### config.mk
export PLATFORM = ihp-sg13g2
export DESIGN_NAME = serial_byte_adder_flat
export DESIGN_NICKNAME = d
export VERILOG_FILES = /design/src/rtl/serial_byte_adder_if.sv /design/src/rtl/serial_byte_adder.sv /design/src/flat_wrapper.sv
export SDC_FILE = /design/constraint.sdc
export NUM_CORES = 1
export LEC_CHECK = 0
export BUFFER_PORTS_ARGS = -buffer_cell sg13g2_buf_2
export CAP_MARGIN = 20
export CELL_PAD_IN_SITES_DETAIL_PLACEMENT = 1
export CELL_PAD_IN_SITES_GLOBAL_PLACEMENT = 2
export CORE_MARGIN = 20
export CORE_UTILIZATION = 37
export DETAILED_ROUTE_END_ITERATION = 12
export PLACE_DENSITY = 0.82
export SLEW_MARGIN = 20
export SYNTH_ARGS = -nofsm -noshare
export SYNTH_HDL_FRONTEND = slang
export SYNTH_SLANG_ARGS = --single-unit
### constraint.sdc
create_clock -name clk -period 1.75 [get_ports clk]
set_input_delay 0.4375 -clock clk [delete_from_list [all_inputs] [get_ports clk]]
set_output_delay 0.4375 -clock clk [all_outputs]
set_load 0.01 [all_outputs]
### src/rtl/serial_byte_adder_if.sv
// Handshake/data bundle for serial_byte_adder.
// Carries the optional sub request when SERIAL_ADD_SUB_EN is defined.
interface serial_byte_adder_if #(
    parameter int NBYTES = 4
);
    localparam int W = 8 * NBYTES;

    logic         start;
    logic [W-1:0] op_a;
    logic [W-1:0] op_b;
    logic         cin;
`ifdef SERIAL_ADD_SUB_EN
    logic         sub;
`endif
    logic         busy;
    logic         done;
    logic [W-1:0] sum;
    logic         cout;
    logic         overflow;

    modport master (
`ifdef SERIAL_ADD_SUB_EN
        output sub,
`endif
        output start, op_a, op_b, cin,
        input  busy, done, sum, cout, overflow
    );

    modport slave (
`ifdef SERIAL_ADD_SUB_EN
        input  sub,
`endif
        input  start, op_a, op_b, cin,
        output busy, done, sum, cout, overflow
    );
endinterface

### src/rtl/serial_byte_adder.sv
// Byte-serial wide adder driving an 8-bit ripple-carry adder, one byte per clock.
// Define SERIAL_ADD_SUB_EN to add a subtract mode (A - B via inverted B and carry-in 1).
module RCA_8Bit (
    input  logic [7:0] a,
    input  logic [7:0] b,
    input  logic       cin,
    output logic [7:0] s,
    output logic       c
);
    logic [8:0] w_carry;

    assign w_carry[0] = cin;

    for (genvar i = 0; i < 8; i++) begin : g_fa
        assign s[i]         = a[i] ^ b[i] ^ w_carry[i];
        assign w_carry[i+1] = (a[i] & b[i]) | (w_carry[i] & (a[i] ^ b[i]));
    end

    assign c = w_carry[8];
endmodule

module serial_byte_adder #(
    parameter int NBYTES = 4
) (
    input  logic                clk,
    input  logic                rst,
    serial_byte_adder_if.slave  bus
);
    localparam int W  = 8 * NBYTES;
    localparam int IW = $clog2(NBYTES);

    localparam logic [1:0] S_IDLE = 2'd0;
    localparam logic [1:0] S_RUN  = 2'd1;
    localparam logic [1:0] S_DONE = 2'd2;

    localparam logic [IW-1:0] LAST_IDX = IW'(NBYTES - 1);

    logic [1:0]    r_state;
    logic [IW-1:0] r_idx;
    logic          r_carry;
    logic [W-1:0]  r_a;
    logic [W-1:0]  r_b;
    logic [W-1:0]  r_sum;
    logic          r_cout;
    logic          r_ovf;
    logic          r_sub;
    logic          w_sub_req;

    logic [7:0]    w_a;
    logic [7:0]    w_b;
    logic [7:0]    w_s;
    logic          w_c;

`ifdef SERIAL_ADD_SUB_EN
    assign w_sub_req = bus.sub;
`else
    assign w_sub_req = 1'b0;
`endif

    // The effective B byte (inverted when subtracting) also feeds the overflow check.
    assign w_a = r_a[8*r_idx +: 8];
    assign w_b = r_sub ? ~r_b[8*r_idx +: 8] : r_b[8*r_idx +: 8];

    RCA_8Bit u_rca (
        .a   (w_a),
        .b   (w_b),
        .cin (r_carry),
        .s   (w_s),
        .c   (w_c)
    );

    always_ff @(posedge clk) begin
        if (rst) begin
            r_state <= S_IDLE;
            r_idx   <= '0;
            r_carry <= 1'b0;
            r_a     <= '0;
            r_b     <= '0;
            r_sum   <= '0;
            r_cout  <= 1'b0;
            r_ovf   <= 1'b0;
            r_sub   <= 1'b0;
        end else begin
            case (r_state)
                S_IDLE: begin
                    if (bus.start) begin
                        r_a     <= bus.op_a;
                        r_b     <= bus.op_b;
                        r_sub   <= w_sub_req;
                        r_carry <= w_sub_req ? 1'b1 : bus.cin;
                        r_idx   <= '0;
                        r_sum   <= '0;
                        r_state <= S_RUN;
                    end
                end
                S_RUN: begin
                    r_sum[8*r_idx +: 8] <= w_s;
                    r_carry             <= w_c;
                    if (r_idx == LAST_IDX) begin
                        r_cout  <= w_c;
                        r_ovf   <= (w_a[7] == w_b[7]) && (w_s[7] != w_a[7]);
                        r_state <= S_DONE;
                    end else begin
                        r_idx <= r_idx + 1'b1;
                    end
                end
                S_DONE: begin
                    r_state <= S_IDLE;
                end
                default: begin
                    r_state <= S_IDLE;
                end
            endcase
        end
    end

    assign bus.busy     = (r_state == S_RUN);
    assign bus.done     = (r_state == S_DONE);
    assign bus.sum      = r_sum;
    assign bus.cout     = r_cout;
    assign bus.overflow = r_ovf;
endmodule

### src/flat_wrapper.sv
// flat-port wrapper written by rule: the top's interface ports become plain ports
module serial_byte_adder_flat 
#(
    parameter int NBYTES = 4
)
  (clk, rst, bus_start, bus_op_a, bus_op_b, bus_cin, bus_busy, bus_done, bus_sum, bus_cout, bus_overflow);
  serial_byte_adder_if #(.NBYTES(NBYTES)) bus_i ();
  input  logic clk;
  input  logic rst;
  input wire logic [$bits(bus_i.start)-1:0] bus_start;
  input wire logic [$bits(bus_i.op_a)-1:0] bus_op_a;
  input wire logic [$bits(bus_i.op_b)-1:0] bus_op_b;
  input wire logic [$bits(bus_i.cin)-1:0] bus_cin;
  output wire logic [$bits(bus_i.busy)-1:0] bus_busy;
  output wire logic [$bits(bus_i.done)-1:0] bus_done;
  output wire logic [$bits(bus_i.sum)-1:0] bus_sum;
  output wire logic [$bits(bus_i.cout)-1:0] bus_cout;
  output wire logic [$bits(bus_i.overflow)-1:0] bus_overflow;
  assign bus_i.start = bus_start;
  assign bus_i.op_a = bus_op_a;
  assign bus_i.op_b = bus_op_b;
  assign bus_i.cin = bus_cin;
  assign bus_busy = bus_i.busy;
  assign bus_done = bus_i.done;
  assign bus_sum = bus_i.sum;
  assign bus_cout = bus_i.cout;
  assign bus_overflow = bus_i.overflow;
  serial_byte_adder #(.NBYTES(NBYTES)) u_core (.clk(clk), .rst(rst), .bus(bus_i));
endmodule
==> impl_metrics.toml, run 1 <==
[status]
status = "finished, violations left"
failed_checks = "fanout limit"

[worst_setup_path]
cp_cell_sequence = "buf_8, buf_2, mux4_1, nand2_2, nand3_1, o21ai_1, buf_1, nand2b_2, a221oi_1, buf_8, o21ai_1"
crit_family = "buffers and inverters"
crit_buf_inv = 4
critPathLaunchType = "register"
worstSetupEndpointType = "register"
critPathKind = "register to register"
cpPeakStageDelay_ns = 0.29
worstPathArrival_ns = 1.81
crit_slowest_cell = "mux4_1"
critPathRequiredTime_ns = 1.94
cp_max_fo = 8

[place]
gp_congestion = 0.522
dp.cells = 797
dp_hpwl_um = 18000
port_buffers = 103
placed_area_mm2 = 0.0114

[sta]
hold_slack_ns = 0.291
tightest_slew_ns = 0.347
slew_headroom_pct = 86.2
setup_violations = 0
drv_fanout = 1
timing.final.crit_share_pct = 92.2
post-route-min-period_ns = 1.61
fmax_ghz = 0.620
finClkSkew_ns = 0.0151
report.final.slew_viol_count = 0
hold_violations = 0
tns_ns = 0

[clock_network]
cts_num_sinks = 103
cts_tree = "done"
insertion_delay_ns = 0.32
clk_pin_slew_ns = 0.03
cts_buffer_depth = 2
cts_buffers = 17
cts-root-buf = "buf_8"
cts_max_level = 4

[yosys]
yosysWarnings = 1
synthesis.area_mm2 = 0.00959
syn_inst = 567
synth-seq-cells = 103
ys_seq_area_share_pct = 52.6
ys_types = 30
syn_area_per_cell_um2 = 16.9
synth_ff_type = "dfrbpq_1"

[global_routing]
grtUsagemetal2_pct = 19.5
globalRoutemetal3Util_pct = 11.6
grt.overflow.total = 0
grt_max_degree = 17
use_metal4_pct = 0.0443
grt_usage_pct = 7.57
antenna_found_initial = 0
grt_pass1_vias = 4909
busiest_layer = "Metal2"
grt_pass1_wl_um = 34000

[floorplanning]
start_util_pct = 38.6
core.rowCount = 41
die_area_mm2 = 0.0404
boundaryPins = 104
die-width_um = 201
die_y_um = 201
core-area_mm2 = 0.0248
taps = 0

[cells_and_area]
final_util_pct = 49.7
area_growth_pct = 28.9
fin_cells = 834
drive_above_1_share_pct = 17.7
diodes = 0
stdcell_area_mm2 = 0.0124
fin_nets = 895

[route]
drt-metal2-wl_um = 12500
drcViolationCount = 0
drt-pass1-iter-count = 4
wl_metal3_um = 9550
viasPerCell = 5.44
wl_um = 22300
wl_metal4_um = 251
vias = 4537
ant_nets = 0
drtIter0Drc = 207
wl_per_cell_um = 26.7

[power]
max-vdd-ir-drop_v = 0.0143
p_per_area_mw_per_mm2 = 488
leakage_uw = 0.766

[job]
cap_violations = 0

[min_path]
hold_path_class = "register to register"
[layout by cell type (no fill, tap or decap), types with 2 or more instances in the layout]
cell,n
a21oi_1,100
a221oi_1,2
a22oi_1,3
and2_1,4
and3_1,5
buf_1,59
buf_16,16
buf_2,114
buf_4,5
buf_8,6
dfrbpq_1,102
inv_1,17
mux2_1,4
mux4_1,16
nand2_1,158
nand2_2,4
nand2b_1,5
nand3_1,31
nand3b_1,2
nand4_1,8
nor2_1,18
nor3_1,6
o21ai_1,23
or2_1,3
tiehi,103
xnor2_1,11
xor2_1,4
[cells in the mapped netlist (5+ instances only)]
master | number | share of area (%)
nand2_1 | 158 | 12
dfrbpq_1 | 103 | 53
a21oi_1 | 100 | 9.5
buf_1 | 36 | 2.7
nand3_1 | 31 | 2.9
o21ai_1 | 23 | 2.2
nor2_1 | 19 | 1.4
mux4_1 | 16 | 6.4
xnor2_1 | 11 | 1.7
inv_1 | 8 | 0.45
nand4_1 | 8 | 0.91
nor3_1 | 6 | 0.57
and3_1 | 5 | 0.66
nand2b_1 | 5 | 0.47
[power breakdown]
part / switching [uW] / total (uW) / internal, uW
sequential: 41.1 / 3360 / 3320
combinational: 323 / 571 / 249
clock: 718 / 2110 / 1390
[cells by family (layout without fill, tap and decap cells)]
logic type	after synthesis	in the layout	share of synthesized area (%)
and+or+nand+nor	248	248	20.7
DFF	103	103	52.6
muxes	20	20	7.12
xor gates and xnor gates	15	15	2.27
other	1	103	0.0757
AOI/OAI and AO/OA	128	128	12.3
buffers and inverters	52	217	4.90
[worst min-delay path: cells and delay by family (launching register included)]
| family | cells | cell delay, ns |
|---|---|---|
| DFF | 1 | 0.18 |
| and+or+nand+nor | 1 | 0.04 |
| AOI/OAI and AO/OA | 1 | 0.04 |
[metal layers]
layer	up-vias	share of wire, %
Metal5	-	0
Metal3	42	43
Metal1	2459	-
Metal4	0	1.1
Metal2	2036	56
[final timing paths]
check        slack, ns              start  cells past startpoint                 end
max               0.14    u_core.r_idx[0]                     11  u_core.bus.sum[15]
min               0.29  u_core.bus.sum[3]                      2   u_core.bus.sum[3]
max reg2reg       0.14    u_core.r_idx[0]                     11  u_core.bus.sum[15]
min reg2reg       0.29  u_core.bus.sum[3]                      2   u_core.bus.sum[3]
[cell type report]
class | instances | area, um2
fillers | 1718 | 12500
flip-flops and latches | 103 | 5050
multi-input cells | 411 | 4070
repair buffers | 183 | 1650
clock buffers | 17 | 749
tie cells | 103 | 748
clock inverters | 9 | 49.0
inverters | 8 | 43.5
[what timing repair did]
action                     in CTS  in global routing
hold buffers                    0                  0
gates resized for setup         0                  5
setup buffers                   0                 11
setup endpoints to repair       0                 19
[flip-flops by register name (all words and copies together), names as in the netlist]
register and count:
u_core.bus.cout 1, u_core.bus.overflow 1, u_core.bus.sum 32, u_core.r_a 32, u_core.r_b 32, u_core.r_carry 1, u_core.r_idx 2, u_core.r_state 2
[metrics by stage]
| stage | setup WS, ns | power, uW |
|---|---|---|
| CTS | 0.00663 | 6070 |
| floorplan | 0.262 | 3720 |
| detailed placement | 0.00923 | 3940 |
| finish | 0.137 | 6030 |
| global placement | 0.0658 | 3920 |
| global route | -0.00879 | 6260 |
Power figures use the tool's default switching activity.
==> run 2, diff against run 1 <==
--- a/config.mk
+++ b/config.mk
@@ -5,14 +5,15 @@
 export SDC_FILE = /design/constraint.sdc
 export NUM_CORES = 1
 export LEC_CHECK = 0
+export ABC_AREA = 1
 export BUFFER_PORTS_ARGS = -buffer_cell sg13g2_buf_2
-export CAP_MARGIN = 20
+export CAP_MARGIN = 40
 export CELL_PAD_IN_SITES_DETAIL_PLACEMENT = 1
 export CELL_PAD_IN_SITES_GLOBAL_PLACEMENT = 2
 export CORE_MARGIN = 20
-export CORE_UTILIZATION = 37
+export CORE_UTILIZATION = 36
 export DETAILED_ROUTE_END_ITERATION = 12
-export PLACE_DENSITY = 0.82
+export PLACE_DENSITY = 0.83
 export SLEW_MARGIN = 20
 export SYNTH_ARGS = -nofsm -noshare
 export SYNTH_HDL_FRONTEND = slang
==> run 2 against run 1 <==
Effect of this change: the run still ends with fanout limit unresolved; combinational power rose by 18%; sequential share of layout area increased by 0.59 points; synthesized cell count is 3.5% higher; cell area fell by 1.4%; global-route usage about the same; clock skew down 0.0042 ns; clock power about the same; critical path depth increased by 11; register-to-register slack lost 0.11 ns; maximum frequency fell by 6.2%; flip-flop and latch count unchanged.
==> impl_metrics.toml, run 2 <==
[status]
status = "finished, violations left"
failed_checks = "fanout limit"

[route]
wl_per_cell_um = 24.9
ant_nets = 0
viasPerCell = 5.18
drt-pass1-iter-count = 4
wl_metal3_um = 9310
drt-metal2-wl_um = 12200
drtIter0Drc = 192
vias = 4541
drcViolationCount = 0
wl_um = 21800
wl_metal4_um = 291

[place]
port_buffers = 103
gp_congestion = 0.513
pre_cts_slack_ns = -0.144
dp_hpwl_um = 17500

[global_routing]
grt.overflow.total = 0
grt_max_degree = 17
grt_pass1_wl_um = 33500
antenna_found_initial = 0
grt_pass1_vias = 5011
grt_usage_pct = 7.56

[yosys]
syn_inst = 587
synthesis.area_mm2 = 0.00908
synth_most_common_cell = "a21oi_1"
yosys.area.top_type_share_pct = 55.6
ys_types = 26
synth-seq-cells = 103
synthTopCellsByCount = "108 x a21oi_1, 103 x dfrbpq_1, 89 x o21ai_1"
yosysWarnings = 1
syn_area_per_cell_um2 = 15.5
synth_ff_type = "dfrbpq_1"
synthTopCellsByArea = "dfrbpq_1 56%, a21oi_1 11%, o21ai_1 8.9%, nand2_1 6.3%, inv_1 5.0%"
ys_seq_area_share_pct = 55.6
synth_top_area_cell = "dfrbpq_1"

[sta]
finClkSkew_ns = 0.0109
hold_violations = 0
post-route-min-period_ns = 1.72
slew_headroom_pct = 86.5
timing.final.crit_share_pct = 98.3
report.final.slew_viol_count = 0
fmax_ghz = 0.581
tightest_slew_ns = 0.338
tns_ns = 0
rsz0062_at_grt = "true"
fin_ws_ns = 0.0293
drv_fanout = 1
setup_violations = 0

[floorplanning]
boundaryPins = 104
die_area_mm2 = 0.0395
start_util_pct = 37.0
core.rowCount = 41
die-width_um = 199
taps = 0
core-area_mm2 = 0.0245
die_y_um = 199

[cells_and_area]
final_util_pct = 49.6
fin_nets = 938
drive_above_1_share_pct = 20.3
final_common_cell = "buf_2"
mostFrequentLayoutCells = "114 x buf_2, 105 x a21oi_1, 103 x tiehi, 101 x dfrbpq_1, 92 x inv_1"
area_growth_pct = 34.2
diodes = 0

[clock_network]
cts_max_level = 4
cts_buffers = 17
clk_pin_slew_ns = 0.03
cts_buffer_depth = 2
insertion_delay_ns = 0.31
cts-root-buf = "buf_8"
cts_tree = "done"
cts_num_sinks = 103

[min_path]
hold_path_class = "register to register"

[power]
leakage_uw = 0.756
max-vdd-ir-drop_v = 0.0177
finalPower_uw = 6180
p_per_area_mw_per_mm2 = 507

[worst_setup_path]
cp_max_fo = 8
worstSetupEndpointType = "register"
critPathRequiredTime_ns = 1.93
critPathLaunchType = "register"
worstPathArrival_ns = 1.90
critPathKind = "register to register"

[job]
cap_violations = 0
run 2: changes by cell type after synthesis, moves of 9 or more:
cell     delta
nand3_1    -21
inv_1      +76
o21ai_1    +66
nand2_1    -79
xnor2_1     -9
mux4_1     -16
buf_1      -11
a22oi_1     +9
run 2: kinds of logic (layout without fill, tap and decap cells):
family / after synthesis / in the layout / synth area share (%)
DFF: 103 / 103 / 55.6
xor gates and xnor gates: 11 / 11 / 1.76
buffers and inverters: 118 / 306 / 8.41
and+or+nand+nor: 143 / 143 / 12.7
other: 1 / 103 / 0.0799
AOI/OAI and AO/OA: 211 / 211 / 21.4
run 2: worst paths after layout:
kind	depth (start not counted)	slack, ns	startpoint	to
worst min-delay path	2	0.29	u_core.bus.sum[27]	u_core.bus.sum[27]
worst max register to register	22	0.03	u_core.r_idx[0]	u_core.bus.sum[7]
worst min register to register	2	0.29	u_core.bus.sum[27]	u_core.bus.sum[27]
worst max-delay path	22	0.03	u_core.r_idx[0]	u_core.bus.sum[7]
run 2: metrics by stage:
stage                     std cells  instance area (um2)  hold WS (ns)
after floorplan                 689                 9820         0.269
after CTS                       864                12000         0.278
after global routing            877                12200         0.258
after global placement          831                11100         0.285
after detailed placement        831                11100         0.288
final                           877                12200         0.294
run 2: where the power goes:
group / switching, uW / internal, uW
clock: 717 / 1390
sequential: 46.0 / 3360
combinational: 398 / 276
total: 1160 / 5020
run 2: timing repair:
item,4_1_cts,5_1_grt
hold buffers,0,0
pin swaps,5,13
setup endpoints to repair,15,15
gates resized for setup,15,15
setup buffers,7,14
run 2: metal layers:
layer   share of wire, %  vias to the layer above  global-route usage (%)
Metal1                 -                     2469                       -
Metal2                56                     2034                    19.2
Metal3                43                       38                    11.7
Metal4               1.3                        0                   0.158
Metal5                 0                        -                       0
run 2: critical path, cell delays in order, from the launching register on:
cell and delay (ns):
dfrbpq_2 0.21, inv_4 0.06, buf_8 0.08, nand2_1 0.03
nand3_1 0.11, nand2_2 0.07, nor2_2 0.04, o21ai_1 0.11
nand2_1 0.08, nand2_2 0.04, nand2_2 0.05, nand2_2 0.04
nand2_2 0.05, nand2_2 0.04, nand2_2 0.05, nand2_2 0.04
nand2_2 0.05, nand2_2 0.05, nand2_2 0.07, nand3_1 0.06
buf_4 0.10, nand3_1 0.07, a21oi_1 0.08
run 2: layout make-up:
class / instances / area [um2]
clock buffers: 17 / 749
multi-input cells: 365 / 3340
flip-flops and latches: 103 / 5050
fillers: 1731 / 12400
clock inverters: 9 / 49.0
tie cells: 103 / 748
repair buffers: 194 / 1770
inverters: 86 / 481
==> run 3, diff against run 2 <==
--- a/config.mk
+++ b/config.mk
@@ -13,8 +13,9 @@
 export CORE_MARGIN = 20
 export CORE_UTILIZATION = 36
 export DETAILED_ROUTE_END_ITERATION = 12
-export PLACE_DENSITY = 0.83
+export PLACE_DENSITY = 0.82
 export SLEW_MARGIN = 20
 export SYNTH_ARGS = -nofsm -noshare
 export SYNTH_HDL_FRONTEND = slang
+export SYNTH_HIERARCHICAL = 1
 export SYNTH_SLANG_ARGS = --single-unit
==> run 3 against run 2 <==
Effect of this change: the run ends with fanout limit, setup timing unresolved; global-route usage grew 0.43 points; die area is 0.97% lower; maximum frequency shrank 9.2%; clock power about the same; wire length is 4.3% higher; area after synthesis decreased by 1.2%; critical endpoint is now u_core/bus.sum[15].
==> impl_metrics.toml, run 3 <==
[status]
status = "finished, violations left"
failed_checks = "fanout limit, setup timing"

[route]
drtIter0Drc = 290
wl_per_cell_um = 25.8
drcViolationCount = 0
vias = 4643
wl_um = 22800
drt-pass1-iter-count = 4
ant_nets = 0
viasPerCell = 5.26

[power]
p_int_uw = 5090
finalPower_uw = 6300
swShare_pct = 19.2
leakage_uw = 0.734
p_per_area_mw_per_mm2 = 509
power.switching_uw = 1210
max-vdd-ir-drop_v = 0.0137
share_comb_of_total_power_pct = 12.6
clkPwrFrac_pct = 33.2
power_frac_seq_pct = 54.2

[clock_network]
cts_max_level = 4
cts_buffer_depth = 2
cts_num_sinks = 103
cts-root-buf = "buf_8"
insertion_delay_ns = 0.31
cts_tree = "done"
clk_pin_slew_ns = 0.03
cts_buffers = 17

[worst_setup_path]
critPathKind = "register to register"
critPathRequiredTime_ns = 1.94
critPathLaunchType = "register"
cpPeakStageDelay_ns = 0.22
reg2reg_from = "u_core/r_idx[0]"
crit_family = "simple AND/OR/NAND/NOR gates"
crit_buf_inv = 4
crit_top_cell = "nand2_2"
ff2ff_path_depth = 24
worstPathArrival_ns = 2.09
cp_max_fo = 7
crit_slowest_cell = "dfrbpq_2"
cp_cell_sequence = "buf_8, inv_8, buf_8, o21ai_1, nand2_2, nor2_2, o21ai_1, nand2_1, nand2_2, nand2_2, nand2_2, nand2_2, nand2_2, nand2_2, nand2_2, nand2_2, nand2_2, nand2_2, nand2_2, nand2_2, nand2_2, buf_8, a22oi_1, nor2_1"
r2r_setup_slack_ns = -0.15
r2r-end = "u_core/bus.sum[15]"
worstSetupEndpointType = "register"

[floorplanning]
core.rowCount = 41
core-area_mm2 = 0.0244
boundaryPins = 104
taps = 0
start_util_pct = 36.8
die_area_mm2 = 0.0391
die-width_um = 198
die_y_um = 198

[cells_and_area]
mostFrequentLayoutCells = "115 x buf_2, 103 x tiehi, 101 x dfrbpq_1, 99 x buf_1"
fillCellCount = 1725
fin_nets = 943
drive_above_1_share_pct = 22.2
final_util_pct = 50.7
diodes = 0
final_common_cell = "buf_2"
area_growth_pct = 38.0

[sta]
hold_violations = 0
finClkSkew_ns = 0.0177
post-route-min-period_ns = 1.90
hold_slack_ns = 0.291
fin_ws_ns = -0.146
rsz0062_at_grt = "true"
fmax_ghz = 0.527
tns_ns = -1.34
drv_fanout = 1
setup_violations = 15
timing.final.crit_share_pct = 108
slew_headroom_pct = 87.4
report.final.slew_viol_count = 0
tightest_slew_ns = 0.317

[yosys]
ys_seq_area_share_pct = 56.3
ys_types = 23
syn_area_per_cell_um2 = 16.1
synth-seq-cells = 103
synthesis.area_mm2 = 0.00897
synth_ff_type = "dfrbpq_1"
syn_inst = 558
synthTopCellsByCount = "103 x dfrbpq_1, 84 x a21oi_1, 83 x o21ai_1"
yosys.area.top_type_share_pct = 56.3
synth_top_area_cell = "dfrbpq_1"
synth_most_common_cell = "dfrbpq_1"
yosysWarnings = 5
synthTopCellsByArea = "dfrbpq_1 56%, a21oi_1 8.5%, o21ai_1 8.4%, a22oi_1 5.6%, inv_1 4.4%"

[min_path]
holdPathStages = 2
hold_path_class = "register to register"
whs_endpoint = "u_core/r_b[20]"
holdCritStartpoint = "u_core/r_b[20]"

[global_routing]
grt.overflow.total = 0
grt_max_degree = 17
antenna_found_initial = 0
grt_pass1_wl_um = 35000
grt_usage_pct = 7.98
grt_pass1_vias = 4999

[job]
cap_violations = 0

[place]
dp_hpwl_um = 17900
port_buffers = 103
gp_congestion = 0.549
==> run 3: cell types whose count changed in the layout (fill, tap and decap cells not counted), sizes merged, moves of 8 or more <==
| cell | before | now |
|---|---|---|
| buf | 211 | 247 |
| inv | 95 | 87 |
| a22oi | 12 | 46 |
| nor2 | 19 | 53 |
| and2 | 9 | 0 |
| nand2 | 91 | 51 |
| a21oi | 108 | 84 |
==> run 3: kinds of logic after synthesis <==
logic type	after synthesis	synth area share, %
DFF	103	56.3
other	1	0.0809
and+or+nand+nor	115	10.5
xor gates and xnor gates	14	2.27
AOI/OAI and AO/OA	213	22.5
buffers and inverters	112	8.44
==> run 3: cell type report <==
class,instances,area (um2),area share (%)
clock inverter,9,49.0,0.396
sequential,103,5050,40.8
tie,103,748,6.04
multi-input combinational,342,3220,26.0
inverter,78,463,3.74
timing repair buffer,230,2100,17.0
clock buffer,17,749,6.05
==> run 3: worst max path at each step <==
stage / slack (ns) / depth (start not counted) / startpoint / to
2_1_floorplan: -0.03 / 25 / u_core/r_idx[0] / u_core/bus.overflow
3_3_place_gp: 0.02 / 24 / u_core/r_idx[0] / u_core/bus.overflow
3_5_place_dp: -0.13 / 25 / u_core/r_idx[0] / u_core/r_carry
4_1_cts: -0.05 / 24 / u_core/r_idx[0] / u_core/r_carry
5_1_grt: -0.26 / 25 / u_core/r_idx[0] / u_core/r_carry
6_report: -0.15 / 24 / u_core/r_idx[0] / u_core/bus.sum[15]
==> run 3: worst min-delay path, delay by kind of cell (launching register included) <==
kind	cells	cell delay [ns]
AO/OA/AOI/OAI	1	0.05
buffers and inverters	1	0.04
flip-flops	1	0.16
==> run 3: metal layers <==
layer / vias to the layer above / part of all wire (%) / routed length [um] / track usage, %
Metal1: 2492 / - / - / -
Metal2: 2085 / 56 / 12700 / 20.5
Metal3: 66 / 42 / 9610 / 12.2
Metal4: 0 / 2.2 / 510 / 0.274
Metal5: - / 0 / 0 / 0
==> run 3: what timing repair did <==
item                                    CTS  global route
pin swaps                                21            20
setup buffers                            36            12
hold buffers                              0             0
cloned                                    0             0
gates resized for setup                  14             8
endpoints found under the setup margin   15            35
==> run 3: through the flow <==
step	area [um2]	instances	setup WS, ns
floorplan	9810	660	-0.0336
global placement	11200	821	0.0183
detailed placement	11200	821	-0.134
CTS	12300	883	-0.0458
global route	12400	882	-0.265
finish	12400	882	-0.146
==> run 3: power groups by stage <==
stage                     registers [uW]  clock network, uW  logic [uW]
after floorplan                     3420                  0         378
after global placement              3440                  0         657
after detailed placement            3440                  0         681
after CTS                           3410               2140         735
after global routing                3420               2230         884
final                               3410               2090         793
